`src/rtl/fsl_m_arbiter.sv`:
```
// fsl_m_arbiter: packet-granular round-robin arbiter sharing one FSL master
// link among N_REQ requesters. All FSL outputs are registered.
// Optional build macro FSL_ARB_HDR_EN inserts a header word
// {seq[7:0], zeros, grant_id} ahead of every packet.
module fsl_m_arbiter #(
    parameter int N_REQ   = 4,
    parameter int D_WIDTH = 32,
    parameter int ID_W    = 3
) (
    input  logic                     gclk,
    input  logic                     reset,
    input  logic [N_REQ-1:0]         req_valid,
    input  logic [N_REQ-1:0]         req_last,
    input  logic [N_REQ*D_WIDTH-1:0] req_data,
    output logic [N_REQ-1:0]         req_ready,
    input  logic                     fsl_m_full,
    output logic                     fsl_m_write,
    output logic [D_WIDTH-1:0]       fsl_m_data,
    output logic                     fsl_m_control,
    output logic                     busy,
    output logic [ID_W-1:0]          grant_id
);

    // Requester vectors padded to the full ID_W index space so grant_id
    // can index them directly.
    localparam int NPAD = 1 << ID_W;

`ifdef FSL_ARB_HDR_EN
    typedef enum logic [1:0] {IDLE, HDR, XFER} state_t;
`else
    typedef enum logic [1:0] {IDLE, XFER} state_t;
`endif

    state_t              state_q, state_d;
    logic [ID_W-1:0]     rr_ptr_q, rr_ptr_d;
    logic [ID_W-1:0]     grant_id_q, grant_id_d;
    logic                busy_q, busy_d;
    logic                fsl_m_write_q, fsl_m_write_d;
    logic                fsl_m_control_q, fsl_m_control_d;
    logic [D_WIDTH-1:0]  fsl_m_data_q, fsl_m_data_d;
`ifdef FSL_ARB_HDR_EN
    logic [7:0]          seq_q, seq_d;
    logic [D_WIDTH-1:0]  hdr_word;
`endif

    logic [NPAD-1:0]     valid_pad, last_pad;
    logic [D_WIDTH-1:0]  data_arr [NPAD];
    logic                arb_found;
    logic [ID_W-1:0]     arb_idx, cand;
    logic                xfer_go;

    // Spread packed requester inputs into index-addressable form.
    always_comb begin
        valid_pad = '0;
        last_pad  = '0;
        for (int i = 0; i < NPAD; i++) data_arr[i] = '0;
        for (int i = 0; i < N_REQ; i++) begin
            valid_pad[i] = req_valid[i];
            last_pad[i]  = req_last[i];
            data_arr[i]  = req_data[i*D_WIDTH +: D_WIDTH];
        end
    end

    // Round-robin pick: first valid requester after rr_ptr, wrapping at N_REQ.
    always_comb begin
        arb_found = 1'b0;
        arb_idx   = '0;
        cand      = '0;
        for (int k = 1; k <= N_REQ; k++) begin
            cand = ID_W'((int'(rr_ptr_q) + k) % N_REQ);
            if (!arb_found && valid_pad[cand]) begin
                arb_found = 1'b1;
                arb_idx   = cand;
            end
        end
    end

    // Word handshake with the granted requester; others always see ready=0.
    always_comb begin
        xfer_go   = (state_q == XFER) && valid_pad[grant_id_q] && !fsl_m_full;
        req_ready = '0;
        for (int i = 0; i < N_REQ; i++)
            if (xfer_go && (ID_W'(i) == grant_id_q)) req_ready[i] = 1'b1;
    end

`ifdef FSL_ARB_HDR_EN
    // Header word: sequence number on top, requester index at the bottom.
    always_comb begin
        hdr_word                  = '0;
        hdr_word[D_WIDTH-1 -: 8]  = seq_q;
        hdr_word[ID_W-1:0]        = grant_id_q;
    end
`endif

    // Next-state and registered-output computation.
    always_comb begin
        state_d         = state_q;
        rr_ptr_d        = rr_ptr_q;
        grant_id_d      = grant_id_q;
        busy_d          = busy_q;
        fsl_m_write_d   = 1'b0;
        fsl_m_control_d = 1'b0;
        fsl_m_data_d    = fsl_m_data_q;
`ifdef FSL_ARB_HDR_EN
        seq_d           = seq_q;
`endif
        case (state_q)
            IDLE: begin
                // Arbitration cycle: no word moves.
                if (arb_found) begin
                    grant_id_d = arb_idx;
                    busy_d     = 1'b1;
`ifdef FSL_ARB_HDR_EN
                    state_d    = HDR;
`else
                    state_d    = XFER;
`endif
                end
            end
`ifdef FSL_ARB_HDR_EN
            HDR: begin
                if (!fsl_m_full) begin
                    fsl_m_write_d = 1'b1;
                    fsl_m_data_d  = hdr_word;
                    seq_d         = seq_q + 8'd1;
                    state_d       = XFER;
                end
            end
`endif
            XFER: begin
                // Grant is held until the last word, regardless of stalls.
                if (xfer_go) begin
                    fsl_m_write_d   = 1'b1;
                    fsl_m_data_d    = data_arr[grant_id_q];
                    fsl_m_control_d = last_pad[grant_id_q];
                    if (last_pad[grant_id_q]) begin
                        rr_ptr_d = grant_id_q;
                        busy_d   = 1'b0;
                        state_d  = IDLE;
                    end
                end
            end
            default: state_d = IDLE;
        endcase
    end

    // State and output registers; reset truncates any packet in flight.
    always_ff @(posedge gclk or posedge reset) begin
        if (reset) begin
            state_q         <= IDLE;
            rr_ptr_q        <= ID_W'(N_REQ - 1);
            grant_id_q      <= '0;
            busy_q          <= 1'b0;
            fsl_m_write_q   <= 1'b0;
            fsl_m_control_q <= 1'b0;
            fsl_m_data_q    <= '0;
`ifdef FSL_ARB_HDR_EN
            seq_q           <= '0;
`endif
        end else begin
            state_q         <= state_d;
            rr_ptr_q        <= rr_ptr_d;
            grant_id_q      <= grant_id_d;
            busy_q          <= busy_d;
            fsl_m_write_q   <= fsl_m_write_d;
            fsl_m_control_q <= fsl_m_control_d;
            fsl_m_data_q    <= fsl_m_data_d;
`ifdef FSL_ARB_HDR_EN
            seq_q           <= seq_d;
`endif
        end
    end

    assign fsl_m_write   = fsl_m_write_q;
    assign fsl_m_control = fsl_m_control_q;
    assign fsl_m_data    = fsl_m_data_q;
    assign busy          = busy_q;
    assign grant_id      = grant_id_q;

endmodule

```
`config.mk`:
```
export PLATFORM = ihp-sg13g2
export DESIGN_NAME = fsl_m_arbiter
export DESIGN_NICKNAME = d
export VERILOG_FILES = /design/src/rtl/fsl_m_arbiter.sv
export SDC_FILE = /design/constraint.sdc
export NUM_CORES = 1
export LEC_CHECK = 0
export ABC_AREA = 0
export BUFFER_PORTS_ARGS = -buffer_cell sg13g2_buf_2
export CELL_PAD_IN_SITES_DETAIL_PLACEMENT = 2
export CELL_PAD_IN_SITES_GLOBAL_PLACEMENT = 2
export CORE_AREA = 18 18 140 143
export DETAILED_ROUTE_END_ITERATION = 12
export DIE_AREA = 0 0 158 161
export HOLD_SLACK_MARGIN = 0.06
export PLACE_DENSITY_LB_ADDON = 0.1
export SLEW_MARGIN = 10
export SYNTH_ARGS = -nofsm -noshare
export SYNTH_HDL_FRONTEND = slang
export SYNTH_SLANG_ARGS = --single-unit
```
`constraint.sdc`:
```
create_clock -name gclk -period 1.9 [get_ports gclk]
set_input_delay 0.285 -clock gclk [delete_from_list [all_inputs] [get_ports gclk]]
set_output_delay 0.285 -clock gclk [all_outputs]
set_load 0.1 [all_outputs]
```
==> results of run 1 <==
==> routing by layer <==
layer / part of all wire / wire [um] / up-vias
Metal5: 0 / 0 / -
Metal4: 0.00080 / 11 / 0
Metal3: 0.43 / 5920 / 4
Metal2: 0.57 / 7760 / 926
Metal1: - / - / 1101
==> report_power, final <==
group	internal (uW)	total (uW)	switching [uW]
clock	175	355	180
sequential	1680	1820	146
combinational	1300	3380	2070
total	3150	5560	2400
==> through the flow <==
step / cells / hold slack [ns] / setup WS (ns) / util / total power, uW
floorplan: 163 / 0.313 / 0.0300 / - / 4610
finish: 362 / 0.318 / 0.419 / 0.418 / 5560
detailed placement: 352 / 0.309 / 0.405 / 0.408 / 5250
global placement: 352 / 0.307 / 0.451 / 0.408 / 5240
CTS: 362 / 0.322 / 0.386 / 0.418 / 5620
global route: 362 / 0.328 / 0.279 / 0.418 / 5810
==> area by class of cell <==
class / count / area, um^2
clock buffer: 9 / 131
multi-input combinational: 103 / 2240
timing repair buffer: 203 / 1800
sequential: 39 / 1910
clock inverter: 1 / 5.44
inverter: 6 / 32.7
tie: 1 / 7.26
fill: 964 / 8550
==> critical path, stage by stage, from the launching register on <==
cell	delay, ns
dfrbpq_1	0.24
buf_1	0.28
inv_1	0.12
nor2_1	0.09
buf_2	0.24
==> cells by family after synthesis <==
logic type	after synthesis	synth area share
muxes	70	0.440
DFF	39	0.436
and+or+nand+nor	22	0.0463
buffers and inverters	20	0.0509
AOI/OAI and AO/OA	11	0.0256
other	1	0.00165
==> flip-flops by register name, indices dropped and copies added, names as in the netlist <==
register and cells:
grant_id 2, fsl_m_data 32, fsl_m_write 1, rr_ptr_q 2
busy 1, fsl_m_control 1
==> cells in the final DEF (no fill, tap or decap) <==
| cell | count |
|---|---|
| buf_1 | 21 |
| tielo | 1 |
| nand2_2 | 1 |
| inv_1 | 7 |
| nor2b_1 | 3 |
| a21oi_1 | 3 |
| mux4_1 | 33 |
| buf_2 | 182 |
| and2_2 | 1 |
| dfrbpq_1 | 39 |
| nand3_1 | 3 |
| nand3b_1 | 1 |
| nand2b_1 | 1 |
| or4_1 | 1 |
| nor3_1 | 2 |
| and2_1 | 1 |
| or2_1 | 1 |
| a22oi_1 | 3 |
| nor2_1 | 6 |
| nor4_1 | 1 |
| buf_4 | 9 |
| a21o_1 | 2 |
| o21ai_1 | 3 |
| mux2_1 | 37 |
==> path summary, 6_finish.rpt <==
check	from	to	slack, ns	depth (start not counted)
max in group asynchronous	reset	fsl_m_data[2]$_DFFE_PP0P_	1.04	4
min in group asynchronous	reset	fsl_m_data[30]$_DFFE_PP0P_	0.38	2
worst max register to register	grant_id[1]$_DFFE_PP0P_	fsl_m_data[24]$_DFFE_PP0P_	0.44	4
worst max-delay path	grant_id[1]$_DFFE_PP0P_	req_ready[2]	0.42	4
worst min-delay path	fsl_m_data[30]$_DFFE_PP0P_	fsl_m_data[30]$_DFFE_PP0P_	0.32	1
worst min register to register	fsl_m_data[30]$_DFFE_PP0P_	fsl_m_data[30]$_DFFE_PP0P_	0.32	1
==> results.py, run 1 <==
metrics = {
    "sta": {
        "report.final.slew_viol_count": 0,
        "setup_violations": 0,
        "finClkSkew_ns": 0.00385,
        "finalHoldViolations": 0,
        "fin_crit_sh": 0.780,
        "setup-tns-final_ns": 0,
        "drv_fanout": 0,
        "fin_crit_ns": 1.48,
        "slew_headroom": 0.858,
        "rsz0062_at_grt": "false",
        "worst_slew_pin_slew_ns": 0.356,
        "fmax_ghz": 0.675,
    },
    "pwr": {
        "p_per_area_nw_per_um2": 906,
        "p_leak_uw": 0.565,
        "vdd_drop_max_mv": 10.6,
    },
    "grt": {
        "grt_first_pass_wirelength_um": 19500,
        "grt_use_metal3": 0.111,
        "grt_pass1_vias": 2411,
        "gr-total-overflow": 0,
        "grt_max_degree": 9,
        "gr-usage-metal4": 0,
        "top_usage_layer": "Metal2",
        "grt_use_metal2": 0.179,
        "antenna_found_initial": 0,
        "track_usage": 0.0710,
    },
    "worst_setup_path": {
        "arrival_ns": 1.20,
        "cp.required_ns": 1.62,
        "cp_max_fo": 8,
        "startpoint_type": "flop",
        "timing_worst_setup_path_type": "flop to primary output",
        "critPathCaptureType": "primary output",
    },
    "synthesis": {
        "synthDistinctLibCells": 24,
        "synth.most_common_cell": "dfrbpq_1",
        "yosys_warnings": 1,
        "syn_inst": 163,
        "synth_area_leaders": "dfrbpq_1 (44%), mux4_1 (29%), mux2_1 (15%)",
        "seq_area_frac_synth": 0.436,
        "synth_top_flop_cell": "dfrbpq_1",
        "synth_top_cells_by_count": "dfrbpq_1 (39), mux2_1 (37), mux4_1 (33)",
        "ys_ff_latch": 39,
        "yosys.area.top_type": "dfrbpq_1",
        "syn_area_um2": 4390,
        "postSynthAreaPerCell_um2": 26.9,
        "syn_nets": 302,
        "synth_top_area_frac": 0.436,
    },
    "die": {
        "tap-cell-count": 0,
        "start_util": 0.299,
        "die_y_um": 161,
        "die_area_um2": 25400,
        "top_level_ports": 181,
        "fp.dieW_um": 158,
        "row_count": 32,
        "coreArea_um2": 14700,
    },
    "route": {
        "drc": 0,
        "wl_per_cell_um": 37.8,
        "num_vias": 2031,
        "ant_nets": 0,
        "drt-initial-drc-count": 87,
        "totalWireLength_um": 13700,
        "routed_via_density": 5.61,
        "drtPass1Iterations": 4,
    },
    "layout": {
        "syn_to_final_growth_pct": 39.9,
        "diodes": 0,
        "postLayoutCellArea_um2": 6130,
        "layout.nets": 502,
        "final_layout_size_suffix_gt1_frac": 0.533,
    },
    "placed_design": {
        "numPortBuffers": 179,
        "dpl_cell_area_um2": 6000,
        "hpwl_um": 12000,
        "gp_congestion": 0.536,
    },
    "run": {
        "maxCapViolCount": 0,
    },
    "status": {
        "status": "finished clean",
    },
    "clock_network": {
        "clock_sinks": 39,
        "cts_root_buffer": "buf_4",
        "post_cts_resize_count": 0,
        "cts_buffer_depth": 2,
        "insertion_delay_ns": 0.23,
        "cts_made_buffers": 9,
        "htreeDepth": 3,
        "cts.reportedPaths.clkPinSlew_ns": 0.04,
        "cts_setup_buffers": 0,
        "cts_tree": "done",
        "hold_buffers": 0,
    },
    "worst_hold_path": {
        "hold_path.class": "flop to flop",
    },
}
Power figures use the tool's default switching activity.
==> run 2, diff against run 1 <==
CORE_AREA = 18 18 152 155   (was 18 18 140 143)
DIE_AREA = 0 0 170 173   (was 0 0 158 161)
clock period = 1.24 ns   (was 1.9 ns; I/O delays follow)
==> run 2 against run 1 <==
Net effect:
- combinational power increased by 60%
- worst hold slack worse by 0.072 ns
- largest cell class unchanged
- sequential share of layout area down 1.8 points
- global-route usage fell by 0.70 points
- cell count grew 5.5%
==> results.py, run 2 (synthesis gave the netlist of run 1 again) <==
metrics = {
    "status": {
        "status": "finished clean",
    },
    "pwr": {
        "p_leak_uw": 0.760,
        "vdd_drop_max_mv": 6.76,
        "power.total_uw": 8860,
        "p_per_area_nw_per_um2": 1360,
    },
    "sta": {
        "fin_crit_sh": 0.970,
        "setup-tns-final_ns": 0,
        "drv_fanout": 0,
        "finClkSkew_ns": 0.00541,
        "rsz0062_at_grt": "true",
        "slew_headroom": 0.904,
        "setup_violations": 0,
        "finalHoldViolations": 0,
        "report.final.slew_viol_count": 0,
        "worst_slew_pin_slew_ns": 0.241,
        "fmax_ghz": 0.831,
        "fin_crit_ns": 1.20,
    },
    "worst_setup_path": {
        "rrSetupSlack_ns": 0.11,
        "cp.required_ns": 1.05,
        "startpoint_type": "flop",
        "worstRegToRegCells": 5,
        "cp_max_fo": 4,
        "arrival_ns": 1.02,
        "path_cells": "mux2_1 > nand3_1 > buf_2 > nor2_2 > buf_16",
        "cp_slowest_cell": "dfrbpq_2",
        "critPathCaptureType": "primary output",
        "timing_worst_setup_path_type": "flop to primary output",
        "startpoint": "grant_id[1]$_DFFE_PP0P_",
        "cp_slowest_stage_delay_ns": 0.21,
        "rr_startpoint": "grant_id[1]$_DFFE_PP0P_",
    },
    "die": {
        "top_level_ports": 181,
        "start_util": 0.242,
        "row_count": 36,
        "die_y_um": 173,
        "fp.dieW_um": 170,
        "coreArea_um2": 18200,
        "die_area_um2": 29400,
        "tap-cell-count": 0,
    },
    "route": {
        "routed_via_density": 5.50,
        "wl_per_cell_um": 36.8,
        "ant_nets": 0,
        "drtPass1Iterations": 4,
        "totalWireLength_um": 14000,
        "drt-initial-drc-count": 67,
        "num_vias": 2102,
        "drc": 0,
    },
    "layout": {
        "postLayoutCellArea_um2": 6530,
        "layout.nets": 516,
        "fill_cells": 1240,
        "layout_commonest_cell": "buf_2",
        "diodes": 0,
        "final_layout_size_suffix_gt1_frac": 0.558,
        "layout_common_cells": "buf_2 (186), mux2_1 (37), dfrbpq_1 (36), mux4_1 (33), buf_1 (29)",
        "largest_reg_flops": 32,
        "final_util": 0.360,
        "syn_to_final_growth_pct": 48.9,
    },
    "grt": {
        "grt_max_degree": 9,
        "track_usage": 0.0639,
        "grt_pass1_vias": 2476,
        "gr-total-overflow": 0,
        "antenna_found_initial": 0,
        "grt_first_pass_wirelength_um": 20500,
    },
    "clock_network": {
        "htreeDepth": 3,
        "cts.reportedPaths.clkPinSlew_ns": 0.04,
        "cts_tree": "done",
        "hold_buffers": 0,
        "cts_made_buffers": 9,
        "clock_sinks": 39,
        "cts_buffer_depth": 2,
        "insertion_delay_ns": 0.23,
        "cts_root_buffer": "buf_4",
    },
    "worst_hold_path": {
        "hold_depth": 3,
        "worstHoldStart": "req_valid[3]",
        "hold_path.class": "input port to flop",
    },
    "run": {
        "maxCapViolCount": 0,
    },
    "placed_design": {
        "numPortBuffers": 179,
        "gp_congestion": 0.499,
        "dpl_cell_area_um2": 6290,
        "hpwl_um": 12100,
    },
}
==> run 2: changes by cell type in the layout (fill, tap and decap cells not counted), sizes merged <==
cell / before / now
buf: 212 / 232
==> run 2: worst paths after layout <==
path / end
worst max-delay path: req_ready[1]
worst min-delay path: busy$_DFFE_PP0P_
worst max register to register: fsl_m_data[29]$_DFFE_PP0P_
worst min register to register: fsl_m_data[3]$_DFFE_PP0P_
max in group asynchronous: fsl_m_data[7]$_DFFE_PP0P_
min in group asynchronous: fsl_m_data[12]$_DFFE_PP0P_
==> run 2: power breakdown <==
group / switching [uW] / internal (uW) / total [uW]
Combinational: 3230 / 2190 / 5420
Clock: 300 / 323 / 623
Sequential: 237 / 2580 / 2820
Total: 3770 / 5090 / 8860
==> run 2: final cells by class <==
class                           instances  area [um^2]  share of cell area
Sequential cell                        39         1920               0.293
Tie cell                                1         7.26             0.00111
Timing Repair Buffer                  217         2130               0.327
Clock buffer                           15          174              0.0267
Multi-Input combinational cell        103         2260               0.346
Inverter                                6         32.7             0.00500
Clock inverter                          1         5.44            0.000833
==> run 2: timing repair <==
item	4_1_cts	5_1_grt
hold endpoints to repair	0	0
pin swaps	1	5
resized for setup	0	6
setup buffers	3	3
setup endpoints to repair	4	20
==> run 2: critical path: cells and delay by family (launching register included) <==
family / cells / cell delay (ns)
buffers and inverters: 2 / 0.23
flip-flops: 1 / 0.21
multiplexers: 1 / 0.14
AND/OR/NAND/NOR: 2 / 0.21
==> run 2: layer usage <==
metal | GRT usage | up-vias | share of wire | routed length, um
Metal1 | - | 1138 | - | -
Metal2 | 0.169 | 962 | 0.60 | 8410
Metal3 | 0.0947 | 2 | 0.40 | 5620
Metal4 | 0 | 0 | 0.0011 | 15
Metal5 | 0 | - | 0 | 0
==> run 2: metrics by stage <==
| step | setup WS [ns] | std cells | hold slack [ns] |
|---|---|---|---|
| 3_3_place_gp | 0.0729 | 360 | 0.304 |
| 5_1_grt | -0.0457 | 382 | 0.232 |
| 3_5_place_dp | 0.0711 | 360 | 0.308 |
| 4_1_cts | 0.00104 | 379 | 0.235 |
| 6_report | 0.0369 | 382 | 0.247 |
| 2_1_floorplan | 0.00110 | 163 | 0.313 |
==> run 3, diff against run 2 <==
CORE_AREA = 18 18 140 143   (was 18 18 152 155)
DIE_AREA = 0 0 158 161   (was 0 0 170 173)
clock period = 1.4 ns   (was 1.24 ns; I/O delays follow)
==> run 3 against run 2 <==
Net effect:
- via count shrank 3.9%
- register-to-register slack gained 0.14 ns
- total power shrank 13%
- critical path depth shrank 2
- clock-buffer cell count is the same
- global-route usage grew 0.44 points
- core utilization grew 7.8 points
- sequential power shrank 11%
- critical path type unchanged
- first-iteration DRC count grew 12%
==> results.py, run 3 (synthesis gave the netlist of run 1 again) <==
metrics = {
    "pwr": {
        "p_leak_uw": 0.555,
        "vdd_drop_max_mv": 13.6,
        "p_per_area_nw_per_um2": 1200,
    },
    "placed_design": {
        "dp_slack_ns": 0.211,
        "hpwl_um": 11700,
        "gp_congestion": 0.537,
        "dpl_cell_area_um2": 6240,
        "numPortBuffers": 179,
    },
    "clock_network": {
        "cts_tree": "done",
        "insertion_delay_ns": 0.23,
        "cts_setup_buffers": 0,
        "cts_buffer_depth": 2,
        "cts.reportedPaths.clkPinSlew_ns": 0.05,
        "hold_buffers": 0,
        "cts_root_buffer": "buf_4",
        "htreeDepth": 3,
        "clock_sinks": 39,
        "cts_made_buffers": 9,
        "post_cts_resize_count": 0,
    },
    "route": {
        "wl_metal4_um": 32,
        "wl_metal2_um": 7810,
        "totalWireLength_um": 13300,
        "ant_nets": 0,
        "drtPass1Iterations": 3,
        "drc": 0,
        "num_vias": 2020,
        "routed_via_density": 5.43,
        "highest_layer": "Metal4",
        "metal3WireLength_um": 5420,
        "drt-initial-drc-count": 75,
        "wl_per_cell_um": 35.6,
    },
    "sta": {
        "worst_slew_pin_slew_ns": 0.264,
        "fin_crit_ns": 1.30,
        "finalHoldViolations": 0,
        "setup-tns-final_ns": 0,
        "rsz0062_at_grt": "false",
        "setup_slack_ns": 0.104,
        "drv_fanout": 0,
        "hold_ws_ns": 0.280,
        "setup_violations": 0,
        "report.final.slew_viol_count": 0,
        "finClkSkew_ns": 0.00699,
        "fin_crit_sh": 0.926,
        "fmax_ghz": 0.772,
        "slew_headroom": 0.895,
    },
    "grt": {
        "grt_pass1_vias": 2339,
        "antenna_found_initial": 0,
        "grt_first_pass_wirelength_um": 18900,
        "grt_max_degree": 9,
        "track_usage": 0.0684,
        "gr-total-overflow": 0,
    },
    "worst_setup_path": {
        "rr_startpoint": "grant_id[1]$_DFFE_PP0P_",
        "timing.rr.end": "fsl_m_data[21]$_DFFE_PP0P_",
        "arrival_ns": 1.09,
        "timing_worst_setup_path_type": "flop to primary output",
        "worstRegToRegCells": 4,
        "startpoint_type": "flop",
        "cp_max_fo": 8,
        "cp.required_ns": 1.19,
        "rrSetupSlack_ns": 0.25,
        "critPathCaptureType": "primary output",
    },
    "die": {
        "row_count": 32,
        "coreArea_um2": 14700,
        "start_util": 0.299,
        "tap-cell-count": 0,
        "top_level_ports": 181,
        "fp.dieW_um": 158,
        "die_area_um2": 25400,
        "die_y_um": 161,
    },
    "layout": {
        "diodes": 0,
        "syn_to_final_growth_pct": 46.5,
        "layout_common_cells": "buf_2 (182), mux2_1 (37), dfrbpq_1 (36), mux4_1 (33), buf_1 (25)",
        "fill_cells": 954,
        "layout_commonest_cell": "buf_2",
        "postLayoutCellArea_um2": 6420,
        "layout.nets": 506,
        "final_layout_size_suffix_gt1_frac": 0.554,
        "largest_reg_flops": 32,
    },
    "status": {
        "status": "finished clean",
    },
    "run": {
        "maxCapViolCount": 0,
    },
    "worst_hold_path": {
        "min_to": "busy$_DFFE_PP0P_",
        "worstHoldStart": "req_valid[0]",
        "hold_depth": 3,
        "hold_path.class": "input port to flop",
    },
}
run 3: routing by layer:
layer   vias to the layer above  track usage
Metal5                        -            0
Metal4                        0            0
Metal3                        3        0.103
Metal2                      900        0.178
Metal1                     1117            -
run 3: critical path, stage by stage, from the launching register on:
cell	delay [ns]
dfrbpq_2	0.25
buf_1	0.15
buf_1	0.20
buf_2	0.27
run 3: cell type report:
class / count / area (um^2) / share of cell area
inverter: 6 / 32.7 / 0.00508
sequential: 39 / 1920 / 0.298
clock inverter: 1 / 5.44 / 0.000847
tie: 1 / 7.26 / 0.00113
multi-input combinational: 103 / 2260 / 0.352
timing repair buffer: 207 / 2030 / 0.316
clock buffer: 15 / 174 / 0.0271
run 3: worst max path at each step:
stage | start | to | slack (ns)
2_1_floorplan | grant_id[1]$_DFFE_PP0P_ | req_ready[2] | 0.05
3_3_place_gp | req_valid[1] | fsl_m_data[30]$_DFFE_PP0P_ | 0.24
3_5_place_dp | req_valid[1] | fsl_m_data[31]$_DFFE_PP0P_ | 0.21
4_1_cts | grant_id[1]$_DFFE_PP0P_ | req_ready[3] | 0.04
5_1_grt | grant_id[0]$_DFFE_PP0P_ | grant_id[0] | 0.002
6_report | grant_id[0]$_DFFE_PP0P_ | grant_id[0] | 0.10
run 3: report_power, final:
group          internal (uW)  total [uW]  switching (uW)
logic                   1890        4690            2800
clock network            286         551             265
registers               2280        2500             213
total                   4460        7740            3280
run 3: through the flow:
| step | power (uW) | cells | utilization |
|---|---|---|---|
| floorplan | 6280 | 163 | - |
| global placement | 7260 | 356 | 0.425 |
| detailed placement | 7270 | 356 | 0.425 |
| CTS | 7830 | 372 | 0.437 |
| global route | 8100 | 372 | 0.437 |
| finish | 7740 | 372 | 0.437 |
